## src/rtl/wb_commit_arbiter_if.sv

```systemverilog
// Writeback-to-commit bus between the execution units and wb_commit_arbiter.
// Handshake: a unit holds unit_done with stable unit_id/unit_rd until it sees unit_ack
// high in the same cycle; an ack means that payload is taken at that rising edge.
interface wb_commit_arbiter_if #(
  parameter int NUM_UNITS = 4,
  parameter int NUM_PORTS = 2,
  parameter int ID_W      = 3,
  parameter int XLEN      = 32
);
  localparam int UNIT_W = (NUM_UNITS > 1) ? $clog2(NUM_UNITS) : 1;

  logic [NUM_UNITS-1:0]        unit_done;
  logic [NUM_UNITS*ID_W-1:0]   unit_id;
  logic [NUM_UNITS*XLEN-1:0]   unit_rd;
  logic [NUM_UNITS-1:0]        unit_ack;
  logic                        commit_stall;

  logic [NUM_PORTS-1:0]        port_valid;
  logic [NUM_PORTS*ID_W-1:0]   port_id;
  logic [NUM_PORTS*XLEN-1:0]   port_data;
  logic [NUM_PORTS*UNIT_W-1:0] port_unit;

  logic                        store_waiting;
  logic [ID_W-1:0]             store_id_needed;
  logic                        store_ack;
  logic                        store_id_done;
  logic [XLEN-1:0]             store_data;

  modport master (
    output unit_done, unit_id, unit_rd, commit_stall,
    output store_waiting, store_id_needed, store_ack,
    input  unit_ack, port_valid, port_id, port_data, port_unit,
    input  store_id_done, store_data
  );

  modport slave (
    input  unit_done, unit_id, unit_rd, commit_stall,
    input  store_waiting, store_id_needed, store_ack,
    output unit_ack, port_valid, port_id, port_data, port_unit,
    output store_id_done, store_data
  );
endinterface

```

## src/rtl/wb_commit_arbiter.sv

```systemverilog
// Round-robin writeback arbiter granting up to NUM_PORTS commit ports per cycle.
// Store forwarding is built only when WB_COMMIT_ARB_STORE_FWD_EN is defined.
module wb_commit_arbiter #(
  parameter int NUM_UNITS = 4,
  parameter int NUM_PORTS = 2,
  parameter int ID_W      = 3,
  parameter int XLEN      = 32,
  localparam int UNIT_W   = (NUM_UNITS > 1) ? $clog2(NUM_UNITS) : 1
) (
  input  logic                clk,
  input  logic                rst,
  wb_commit_arbiter_if.slave  bus,
  output logic [UNIT_W-1:0]   dbg_rr_ptr
);

  logic [ID_W-1:0]   uid [NUM_UNITS];
  logic [XLEN-1:0]   urd [NUM_UNITS];

  logic [NUM_UNITS-1:0] ack_c;
  logic [NUM_PORTS-1:0] gnt_valid;
  logic [UNIT_W-1:0]    gnt_unit [NUM_PORTS];
  logic [UNIT_W-1:0]    rr_ptr;
  logic [UNIT_W-1:0]    rr_next;
  logic                 grant_en;
  logic [UNIT_W:0]      scan_sum;
  logic [UNIT_W-1:0]    scan_idx;

  logic [NUM_PORTS-1:0] port_valid_q;
  logic [ID_W-1:0]      port_id_q   [NUM_PORTS];
  logic [XLEN-1:0]      port_data_q [NUM_PORTS];
  logic [UNIT_W-1:0]    port_unit_q [NUM_PORTS];

  for (genvar k = 0; k < NUM_UNITS; k++) begin : g_unpack
    assign uid[k] = bus.unit_id[k*ID_W +: ID_W];
    assign urd[k] = bus.unit_rd[k*XLEN +: XLEN];
  end

  // Reset and stall both suppress every grant, so acks are gated here only.
  assign grant_en = rst && !bus.commit_stall;

  // Ports fill in order; each scans circularly from rr_ptr skipping units already taken.
  always_comb begin
    ack_c     = '0;
    gnt_valid = '0;
    rr_next   = rr_ptr;
    scan_sum  = '0;
    scan_idx  = '0;
    for (int p = 0; p < NUM_PORTS; p++) gnt_unit[p] = '0;
    if (grant_en) begin
      for (int p = 0; p < NUM_PORTS; p++) begin
        for (int i = 0; i < NUM_UNITS; i++) begin
          scan_sum = {1'b0, rr_ptr} + (UNIT_W+1)'(i);
          if (scan_sum >= (UNIT_W+1)'(NUM_UNITS))
            scan_sum = scan_sum - (UNIT_W+1)'(NUM_UNITS);
          scan_idx = scan_sum[UNIT_W-1:0];
          if (!gnt_valid[p] && bus.unit_done[scan_idx] && !ack_c[scan_idx]) begin
            gnt_valid[p]     = 1'b1;
            gnt_unit[p]      = scan_idx;
            ack_c[scan_idx]  = 1'b1;
            rr_next = (scan_idx == UNIT_W'(NUM_UNITS-1)) ? '0 : scan_idx + UNIT_W'(1);
          end
        end
      end
    end
  end

  assign bus.unit_ack = ack_c;
  assign dbg_rr_ptr   = rr_ptr;

  always_ff @(posedge clk) begin
    if (!rst) begin
      rr_ptr       <= '0;
      port_valid_q <= '0;
      for (int p = 0; p < NUM_PORTS; p++) begin
        port_id_q[p]   <= '0;
        port_data_q[p] <= '0;
        port_unit_q[p] <= '0;
      end
    end else begin
      rr_ptr       <= rr_next;
      port_valid_q <= gnt_valid;
      // Unfilled ports keep their last payload; only the valid bit drops.
      for (int p = 0; p < NUM_PORTS; p++) begin
        if (gnt_valid[p]) begin
          port_id_q[p]   <= uid[gnt_unit[p]];
          port_data_q[p] <= urd[gnt_unit[p]];
          port_unit_q[p] <= gnt_unit[p];
        end
      end
    end
  end

  assign bus.port_valid = port_valid_q;
  for (genvar p = 0; p < NUM_PORTS; p++) begin : g_pack
    assign bus.port_id[p*ID_W +: ID_W]       = port_id_q[p];
    assign bus.port_data[p*XLEN +: XLEN]     = port_data_q[p];
    assign bus.port_unit[p*UNIT_W +: UNIT_W] = port_unit_q[p];
  end

`ifdef WB_COMMIT_ARB_STORE_FWD_EN
  logic            fwd_hit;
  logic [XLEN-1:0] fwd_data;
  logic            store_id_done_q;
  logic [XLEN-1:0] store_data_q;

  // Descending scan so the lowest-numbered matching port wins.
  always_comb begin
    fwd_hit  = 1'b0;
    fwd_data = '0;
    for (int p = NUM_PORTS-1; p >= 0; p--) begin
      if (bus.store_waiting && gnt_valid[p] && (uid[gnt_unit[p]] == bus.store_id_needed)) begin
        fwd_hit  = 1'b1;
        fwd_data = urd[gnt_unit[p]];
      end
    end
  end

  always_ff @(posedge clk) begin
    if (!rst) begin
      store_id_done_q <= 1'b0;
      store_data_q    <= '0;
    end else if (bus.store_ack) begin
      store_id_done_q <= 1'b0;
    end else if (fwd_hit) begin
      store_id_done_q <= 1'b1;
      store_data_q    <= fwd_data;
    end
  end

  assign bus.store_id_done = store_id_done_q;
  assign bus.store_data    = store_data_q;
`else
  logic unused_store;
  assign unused_store      = ^{bus.store_waiting, bus.store_id_needed, bus.store_ack};
  assign bus.store_id_done = 1'b0;
  assign bus.store_data    = '0;
`endif

  // Grants only to requesting units, never while stalled, never more than the port count.
  a_ack_req:   assert property (@(posedge clk) (ack_c & ~bus.unit_done) == '0);
  a_ack_stall: assert property (@(posedge clk) bus.commit_stall |-> (ack_c == '0));
  a_ack_cnt:   assert property (@(posedge clk) $countones(ack_c) <= NUM_PORTS);
  a_rr_range:  assert property (@(posedge clk) int'(rr_ptr) < NUM_UNITS);

endmodule

```

## src/flat_wrapper.sv

```systemverilog
// flat-port wrapper written by rule: the top's interface ports become plain ports
module wb_commit_arbiter_flat 
#(
  parameter int NUM_UNITS = 4,
  parameter int NUM_PORTS = 2,
  parameter int ID_W      = 3,
  parameter int XLEN      = 32,
  localparam int UNIT_W   = (NUM_UNITS > 1) ? $clog2(NUM_UNITS) : 1
)
  (clk, rst, dbg_rr_ptr, bus_unit_done, bus_unit_id, bus_unit_rd, bus_commit_stall, bus_store_waiting, bus_store_id_needed, bus_store_ack, bus_unit_ack, bus_port_valid, bus_port_id, bus_port_data, bus_port_unit, bus_store_id_done, bus_store_data);
  wb_commit_arbiter_if #(.NUM_UNITS(NUM_UNITS), .NUM_PORTS(NUM_PORTS), .ID_W(ID_W), .XLEN(XLEN)) bus_i ();
  input  logic clk;
  input  logic rst;
  output logic [UNIT_W-1:0] dbg_rr_ptr;
  input wire logic [$bits(bus_i.unit_done)-1:0] bus_unit_done;
  input wire logic [$bits(bus_i.unit_id)-1:0] bus_unit_id;
  input wire logic [$bits(bus_i.unit_rd)-1:0] bus_unit_rd;
  input wire logic [$bits(bus_i.commit_stall)-1:0] bus_commit_stall;
  input wire logic [$bits(bus_i.store_waiting)-1:0] bus_store_waiting;
  input wire logic [$bits(bus_i.store_id_needed)-1:0] bus_store_id_needed;
  input wire logic [$bits(bus_i.store_ack)-1:0] bus_store_ack;
  output wire logic [$bits(bus_i.unit_ack)-1:0] bus_unit_ack;
  output wire logic [$bits(bus_i.port_valid)-1:0] bus_port_valid;
  output wire logic [$bits(bus_i.port_id)-1:0] bus_port_id;
  output wire logic [$bits(bus_i.port_data)-1:0] bus_port_data;
  output wire logic [$bits(bus_i.port_unit)-1:0] bus_port_unit;
  output wire logic [$bits(bus_i.store_id_done)-1:0] bus_store_id_done;
  output wire logic [$bits(bus_i.store_data)-1:0] bus_store_data;
  assign bus_i.unit_done = bus_unit_done;
  assign bus_i.unit_id = bus_unit_id;
  assign bus_i.unit_rd = bus_unit_rd;
  assign bus_i.commit_stall = bus_commit_stall;
  assign bus_i.store_waiting = bus_store_waiting;
  assign bus_i.store_id_needed = bus_store_id_needed;
  assign bus_i.store_ack = bus_store_ack;
  assign bus_unit_ack = bus_i.unit_ack;
  assign bus_port_valid = bus_i.port_valid;
  assign bus_port_id = bus_i.port_id;
  assign bus_port_data = bus_i.port_data;
  assign bus_port_unit = bus_i.port_unit;
  assign bus_store_id_done = bus_i.store_id_done;
  assign bus_store_data = bus_i.store_data;
  wb_commit_arbiter #(.NUM_UNITS(NUM_UNITS), .NUM_PORTS(NUM_PORTS), .ID_W(ID_W), .XLEN(XLEN)) u_core (.clk(clk), .rst(rst), .bus(bus_i), .dbg_rr_ptr(dbg_rr_ptr));
endmodule
```

## config.mk

```make
export PLATFORM = ihp-sg13g2
export DESIGN_NAME = wb_commit_arbiter_flat
export DESIGN_NICKNAME = d
export VERILOG_FILES = /design/src/rtl/wb_commit_arbiter_if.sv /design/src/rtl/wb_commit_arbiter.sv /design/src/flat_wrapper.sv
export SDC_FILE = /design/constraint.sdc
export NUM_CORES = 1
export LEC_CHECK = 0
export ABC_AREA = 1
export BUFFER_PORTS_ARGS = -buffer_cell sg13g2_buf_4
export CAP_MARGIN = 0
export CORE_MARGIN = 22
export CORE_UTILIZATION = 29
export DETAILED_ROUTE_END_ITERATION = 10
export GPL_TIMING_DRIVEN = 1
export SKIP_CTS_REPAIR_TIMING = 1
export SYNTH_ARGS = -nofsm -noshare
export SYNTH_HDL_FRONTEND = slang
export SYNTH_SLANG_ARGS = --single-unit
```

## constraint.sdc

```tcl
create_clock -name clk -period 1.6 [get_ports clk]
set_clock_uncertainty 0.1 [all_clocks]
set_input_delay 0.32 -clock clk [delete_from_list [all_inputs] [get_ports clk]]
set_output_delay 0.32 -clock clk [all_outputs]
set_load 0.02 [all_outputs]
```

==> results summary, run 1 <==
The run finished, with violations left. The checks that failed: max-fanout violations, negative setup slack. The share of the clock period used by the worst path is 135%.

The portion of synthesized area spent on multiplexers is 0%. The total overflow left after global routing is 0. The count of routing violations after the opening detailed-route iteration came out at 340. For the final routed database, the setup TNS stands at -26.80 ns. The floorplan step set the die height to 244 um. The sequential-to-total area share from yosys stat is 33.0%. The count of nets left with antenna violations once routing finished came out at 0. Dividing total power by cell area gives a power density of 649 mW/mm^2. The synthesized design contains 78 register bits. The routed wire length is 38400 um. Data on the critical path is required at its endpoint by 1.18 ns. The floorplan core area is 0.0392 mm^2. The deepest clock path buffer count is 2.

In this run the tightest slew margin relative to its limit is 92.2%. Along the worst path, the maximum fanout reaches 7. Summing the areas of all xor and xnor instances in the mapped netlist gives 0.251% of the synthesized area. The repair_antennas step left the layout with diodes totalling 0. The placement row count is 52. The final weighted congestion in routability-driven placement is 0.563. The endpoint kind of the worst setup timing path is an output pin.

Of the total synthesized cell area, the portion taken by AND, OR, NAND and NOR gates is 46.7%. Setup repair after global routing could not meet its margin everywhere. At the later pin of the worst-skew pair, clock insertion delay measures 0.30 ns. The fmax is 464 MHz. The first-pass iteration count of the detailed router came out at 5. The count of placed standard cells including taps is 1391. TritonCTS built the clock tree.

The floorplan die area came out at 0.0594 mm^2. The average wire length per cell after detail routing came out at 26.5 um. The final-report max-slew violation count is 0. The setup slack after layout came out at -0.557 ns. The horizontal die dimension is 244 um. Excluding fillers, the count of instances in the completed layout stands at 1448. The starting density of the core is 29.5%. The number of max-fanout violations in the final report is 1.

The number of filler instances in the final layout is 2408. The post-place setup slack is -0.450 ns. The via count is 7709.

The post-detailed-placement half-perimeter wirelength is 32300 um. The average vias per placed instance came out at 5.32. The kind of critical path is reg -> out. Across all hold checks on the routed design, the worst slack comes to 0.194 ns. Clock-pin slew was measured on the worst setup and hold paths at 0.03 ns. The count of final hold-check violations is 0.

The tap cell count came out at 0. The nature of the critical path startpoint is a register. The tightest min-delay check is of the reg -> reg type. The number of maximum-capacitance violations came out at 0.

The via count of the first global-routing pass was 7837. The post-synthesis compound-gate area fraction is 7.78%. The initial antenna violation count is 0. The area growth from synthesis to layout is 59.6%.

The arrival time at the worst endpoint is 1.74 ns. The reported leakage power is 1440 nW. Entering global routing, the biggest net connects 17 pins.

Across the VDD grid, the largest voltage drop is 13.7 mV. In the routed design, unresolved DRC markers number 0. In the final layout, the share of cells above drive strength 1 is 29.5%. For this run, the total global-route usage over all layers was measured as 8.30%.

The count of buffers added on input and output ports is 228. The cell sitting at the root of the clock tree is a buf_8. The first global-routing pass estimated 55300 um of wire. The CTS H-tree depth came out at 4.

The final critical path time including I/O delays and setup came out at 2.16 ns. The slew at the pin with the worst max-slew slack came out at 0.197 ns. The area of the mapped netlist came out at 0.0116 mm^2. The Yosys warning count is 1. After synthesis, the largest family of logic cells by area is simple AND/OR/NAND/NOR gates.

The number of nets in the layout is 1588. The number of buffers added by the clock tree synthesis step is 17. For this design, the sink count on the clock tree is 78. Synthesis handed over a netlist of 964 instances. The count of boundary I/O pins is 267. The average cell area after synthesis came out at 12.0 um^2. The number of setup violations in the final report came out at 80.

The number of distinct standard cells referenced by the synthesized netlist is 30.
-- metrics by stage --
step           area [um^2]  utilization (%)  total power [W]
2_1_floorplan        12500                -          0.00652
3_3_place_gp         17100             43.6          0.00916
3_5_place_dp         17100             43.6          0.00923
4_1_cts              17900             45.7           0.0116
5_1_grt              18500             47.2           0.0127
6_report             18500             47.2           0.0120
-- worst paths after layout --
| check | startpoint | to | slack, ns | cells after the start |
|---|---|---|---|---|
| min reg2reg | u_core.port_data_q[0][15] | u_core.port_data_q[0][15] | 0.19 | 2 |
| min | u_core.port_data_q[0][15] | u_core.port_data_q[0][15] | 0.19 | 2 |
| max | u_core.dbg_rr_ptr[0] | bus_unit_ack[3] | -0.56 | 14 |
| max reg2reg | u_core.dbg_rr_ptr[0] | u_core.dbg_rr_ptr[1] | -0.52 | 23 |
-- cell families after synthesis --
kind of cell | Yosys count
and+or+nand+nor | 658
other | 2
AOI/OAI and AO/OA | 97
buffers and inverters | 127
DFF | 78
xor gates and xnor gates | 2
-- cells in the mapped netlist --
cell type    n  area [um^2]
a21oi_1     41          372
nor2b_2      1         12.7
nand4_1      3         32.7
a21oi_2      1         14.5
and2_1       1         9.07
nand2_2     12          131
o21ai_1     51          463
a22oi_1      1         10.8
xor2_1       1         14.5
buf_4       10          145
tiehi        1         7.26
xnor2_1      1         14.5
nand2_1    327         2370
buf_2       23          209
dfrbpq_1    78         3820
a221oi_1     1         14.5
nor3_1       1         9.07
inv_4        4         43.5
nand2b_1    46          417
nor2b_1     27          245
inv_2        2         14.5
nor2_2       6         65.3
tielo        1         7.26
buf_1       51          370
nand3_1    218         1980
buf_8       23          543
nor2_1      14          102
and3_1       2         25.4
a21o_1       2         25.4
inv_1       14         76.2
-- layout make-up --
| type | count | area [um^2] | area share, % |
|---|---|---|---|
| timing repair buffer | 451 | 6380 | 34.5 |
| clock inverter | 2 | 10.9 | 0.0590 |
| clock buffer | 29 | 836 | 4.53 |
| tie | 111 | 806 | 4.36 |
| sequential | 78 | 3820 | 20.7 |
| inverter | 20 | 147 | 0.796 |
| multi-input combinational | 757 | 6460 | 35.0 |
-- power breakdown --
group	internal [W]	switching [W]
clock	0.00158	0.000731
sequential	0.00341	0.000228
combinational	0.00304	0.00299
-- placed cells by master (no fill, tap or decap), types with 33 or more instances in the layout --
cell / count
nand2b_1: 46
dfrbpq_1: 76
buf_8: 74
buf_2: 35
tiehi: 78
nand2_1: 311
buf_1: 113
tielo: 33
o21ai_1: 51
nand3_1: 218
buf_4: 239
-- critical path, stage by stage (launching register included) --
cell and delay (ns):
dfrbpq_2 0.23, buf_2 0.10, nand2_2 0.03, nand2_2 0.05
o21ai_1 0.17, buf_2 0.14, inv_2 0.04, a21oi_2 0.08
and2_1 0.12, nand2_2 0.07, buf_1 0.09, inv_1 0.04
a21oi_1 0.08, a21oi_2 0.08, buf_4 0.11
-- routing by layer --
layer	vias to the layer above	track usage (%)	wire length (um)
Metal1	4035	-	-
Metal2	3479	20.7	20600
Metal3	195	13.2	16700
Metal4	0	0.141	1110
Metal5	-	0	0
-- state kept, by name, indices dropped and copies added (netlist names) --
register               flops
u_core.port_data_q        64
u_core.port_id_q           6
u_core.port_unit_q         4
u_core.bus.port_valid      2
u_core.dbg_rr_ptr          2
Power figures use the tool's default switching activity.
==> run 2: changes to the inputs <==
--- a/config.mk
+++ b/config.mk
@@ -11,3 +11,4 @@
 export CORE_MARGIN = 22
-export CORE_UTILIZATION = 29
+export CORE_UTILIZATION = 31
+export CTS_BUF_LIST = sg13g2_buf_2
 export DETAILED_ROUTE_END_ITERATION = 10
--- a/constraint.sdc
+++ b/constraint.sdc
@@ -4,2 +4,2 @@
 set_output_delay 0.32 -clock clk [all_outputs]
-set_load 0.02 [all_outputs]
+set_load 0.005 [all_outputs]
==> results summary, run 2 (synthesis gave the netlist of run 1 again) <==
Outcome: finished with violations (unchanged). Violations in the final reports: max-fanout violations, negative setup slack (unchanged). The deepest clock path buffer count was 2 (unchanged). The area overhead of the layout relative to synthesis is 58.5% (was 59.6%). The final-report max-slew violation count is 0 (unchanged). The count of boundary I/O pins is 267 (unchanged).

The relative contribution of combinational cells to total power came out at 57.1% (was 50.4%). The cell with the largest stage delay on the worst path is dfrbpq_2 (unchanged). The placement row count was 50 (was 52).

The final weighted congestion in routability-driven placement is 0.567 (was 0.563). The slew at the pin with the worst max-slew slack is 0.202 ns (was 0.197 ns). The setup slack after layout came out at -0.630 ns (was -0.557 ns). The wire length of the first global-routing pass came to 55300 um (about the same). The via count came out at 7761 (was 7709). The kind of critical path is reg -> out (unchanged).

The internal power contribution was 0.00690 W (was 0.00803 W). The switching part of the total was 34.0% (was 33.0%). The relative slew slack is 91.9% (was 92.2%). The nature of the critical path startpoint is a register (unchanged). The proportion of layout cells with a drive suffix above 1 is 31.8% (was 29.5%). The endpoint kind of the worst setup timing path is an output pin (unchanged). The maximum fanout along the worst path is 5 (was 7). The master cell of the clock root buffer is buf_2 (was buf_8). The clock sink count is 78 (unchanged). The count of input and output buffers is 228 (unchanged). The TritonCTS clock tree is built (unchanged). The average wire length per cell after detail routing is 26.6 um (was 26.5 um). The type of the most critical hold path is in -> reg (was reg -> reg). The remaining design rule violation count is 0 (unchanged). The number of max-fanout violations in the final report came out at 1 (unchanged). Commonest cells after routing, fill and taps aside: nand2_1, buf_4, nand3_1 (unchanged). The post-detailed-placement half-perimeter wirelength came out at 31900 um (was 32300 um). The routed wire length came out at 38900 um (was 38400 um).

The count of routing violations after the opening detailed-route iteration is 392 (was 340). The starting density of the core is 31.7% (was 29.5%). The floorplan die area is 0.0562 mm^2 (was 0.0594 mm^2).

The worst hold slack is 0.121 ns (was 0.194 ns). The number of inserted diodes is 0 (unchanged). The CTS clock-pin slew for the worst setup and hold paths is 0.09 ns (was 0.03 ns). The fmax came out at 448 MHz (was 464 MHz). Sequence of cells on the critical path: buf_1 > xor2_1 > nand2_1 > nand2_2 > nand2_2 > a21oi_2 > and2_1 > nand2_2 > buf_2 > inv_1 > a21oi_2 > a21oi_2 > buf_4 (was buf_2 > nand2_2 > nand2_2 > o21ai_1 > buf_2 > inv_2 > a21oi_2 > and2_1 > nand2_2 > buf_1 > inv_1 > a21oi_1 > a21oi_2 > buf_4). The maximum number of pins on one net before global-route repair is 17 (unchanged).

The total power is 0.0105 W (was 0.0120 W). The required time reported for the critical path endpoint came out at 1.18 ns (about the same). The first-pass iteration count of the detailed router came to 5 (unchanged). The number of maximum-capacitance violations is 0 (unchanged). The die boundary height came out at 237 um (was 244 um). The most common cell after layout, fill and taps aside is nand2_1 (unchanged). The top register by number of flip-flops is u_core.port_data_q (unchanged).

The global-route congestion overflow total came to 0 (unchanged). The part of the power in the clock network came out at 8.6% (was 19.3%). The number of setup violations in the final report came out at 81 (was 80). The number of nets in the layout came to 1602 (was 1588). Top flop regs: u_core.port_data_q x64, u_core.port_id_q x6, u_core.port_unit_q x4 (unchanged).

The maximum single-stage delay on the critical path is 0.24 ns (was 0.23 ns). The ratio of total power to cell area is 571 mW/mm^2 (was 649 mW/mm^2). The initial antenna violation count came out at 0 (unchanged). The tap cell count is 0 (unchanged).

The horizontal die dimension was 237 um (was 244 um). The maximum vdd drop came to 31.0 mV (was 13.7 mV). Setup repair after global routing missed its margin: true (unchanged). The overall global routing resource usage came out at 8.78% (was 8.30%). The remaining antenna violation count after routing is 0 (unchanged). The arrival time at the worst endpoint came out at 1.81 ns (was 1.74 ns).

The number of buffers added by the clock tree synthesis step is 17 (unchanged). The share of the clock period used by the worst path is 139% (was 135%). The floorplan core area came out at 0.0365 mm^2 (was 0.0392 mm^2). The number of non-filler instances in the completed layout is 1463 (was 1448). The net load switching power came to 0.00355 W (was 0.00395 W). The latest clock arrival within the worst-skew pair came out at 0.37 ns (was 0.30 ns). The flip-flop count of the largest register after layout is 64 (unchanged). The post-place setup slack was -0.540 ns (was -0.450 ns). The sequential fraction of design power is 34.2% (was 30.3%).

The average vias per placed instance is 5.30 (was 5.32). The final critical path time including I/O delays and setup came out at 2.23 ns (was 2.16 ns). The total negative slack for setup checks is -33.56 ns (was -26.80 ns). The count of final hold-check violations came out at 0 (unchanged).

The reported leakage power came out at 1280 nW (was 1440 nW). The count of placed standard cells including taps was 1400 (was 1391). The CTS H-tree depth is 4 (unchanged). The via count of the first global-routing pass came out at 7757 (was 7837).
-- run 2: cell count changes in the layout (fill, tap and decap cells not counted), moves of 6 or more --
cell / delta
buf_2: +34
buf_1: -10
buf_16: -8
buf_8: -6
-- run 2: stage by stage --
stage	utilization [%]	cell area (um^2)
finish	50.2	18300
global route	50.2	18300
CTS	47.6	17400
detailed placement	46.8	17100
global placement	46.8	17100
floorplan	-	12500
-- run 2: final timing paths --
path                               endpoint                 startpoint  slack, ns  cells after the start
setup / recovery            bus_unit_ack[3]       u_core.dbg_rr_ptr[0]      -0.63                     13
hold reg to reg   u_core.port_data_q[0][18]  u_core.port_data_q[0][18]       0.20                      2
hold / removal    u_core.port_data_q[0][17]            bus_unit_rd[81]       0.12                      5
setup reg to reg  u_core.port_data_q[0][57]       u_core.dbg_rr_ptr[0]      -0.53                     18
-- run 2: per-layer routing --
layer   routed length (um)  track usage [%]  vias to the layer above
Metal1                   -                -                     4066
Metal2               20000             21.2                     3421
Metal3               17400             14.6                      272
Metal4                1500           0.0868                        2
Metal5                   4                0                        -
-- run 2: area by class of cell --
class	count	area, um^2
clock buffer	30	272
sequential	78	3820
tie	111	806
fill	2199	18100
multi-input combinational	757	6510
inverter	20	158
clock inverter	2	10.9
timing repair buffer	465	6750
-- run 2: power groups by stage --
stage	combinational [W]	sequential (W)	clock, W
after floorplan	0.00263	0.00359	0
after detailed placement	0.00514	0.00365	0
final	0.00597	0.00358	0.000904
after global placement	0.00509	0.00364	0
after CTS	0.00516	0.00359	0.000948
after global routing	0.00646	0.00362	0.00103
-- run 2: worst max-delay path: cells and delay by family (launching register included) --
| kind | cells | cell delay (ns) |
|---|---|---|
| compound gates | 3 | 0.26 |
| xor+xnor | 1 | 0.20 |
| flops | 1 | 0.24 |
| buf+inv | 4 | 0.33 |
| simple gates | 5 | 0.42 |
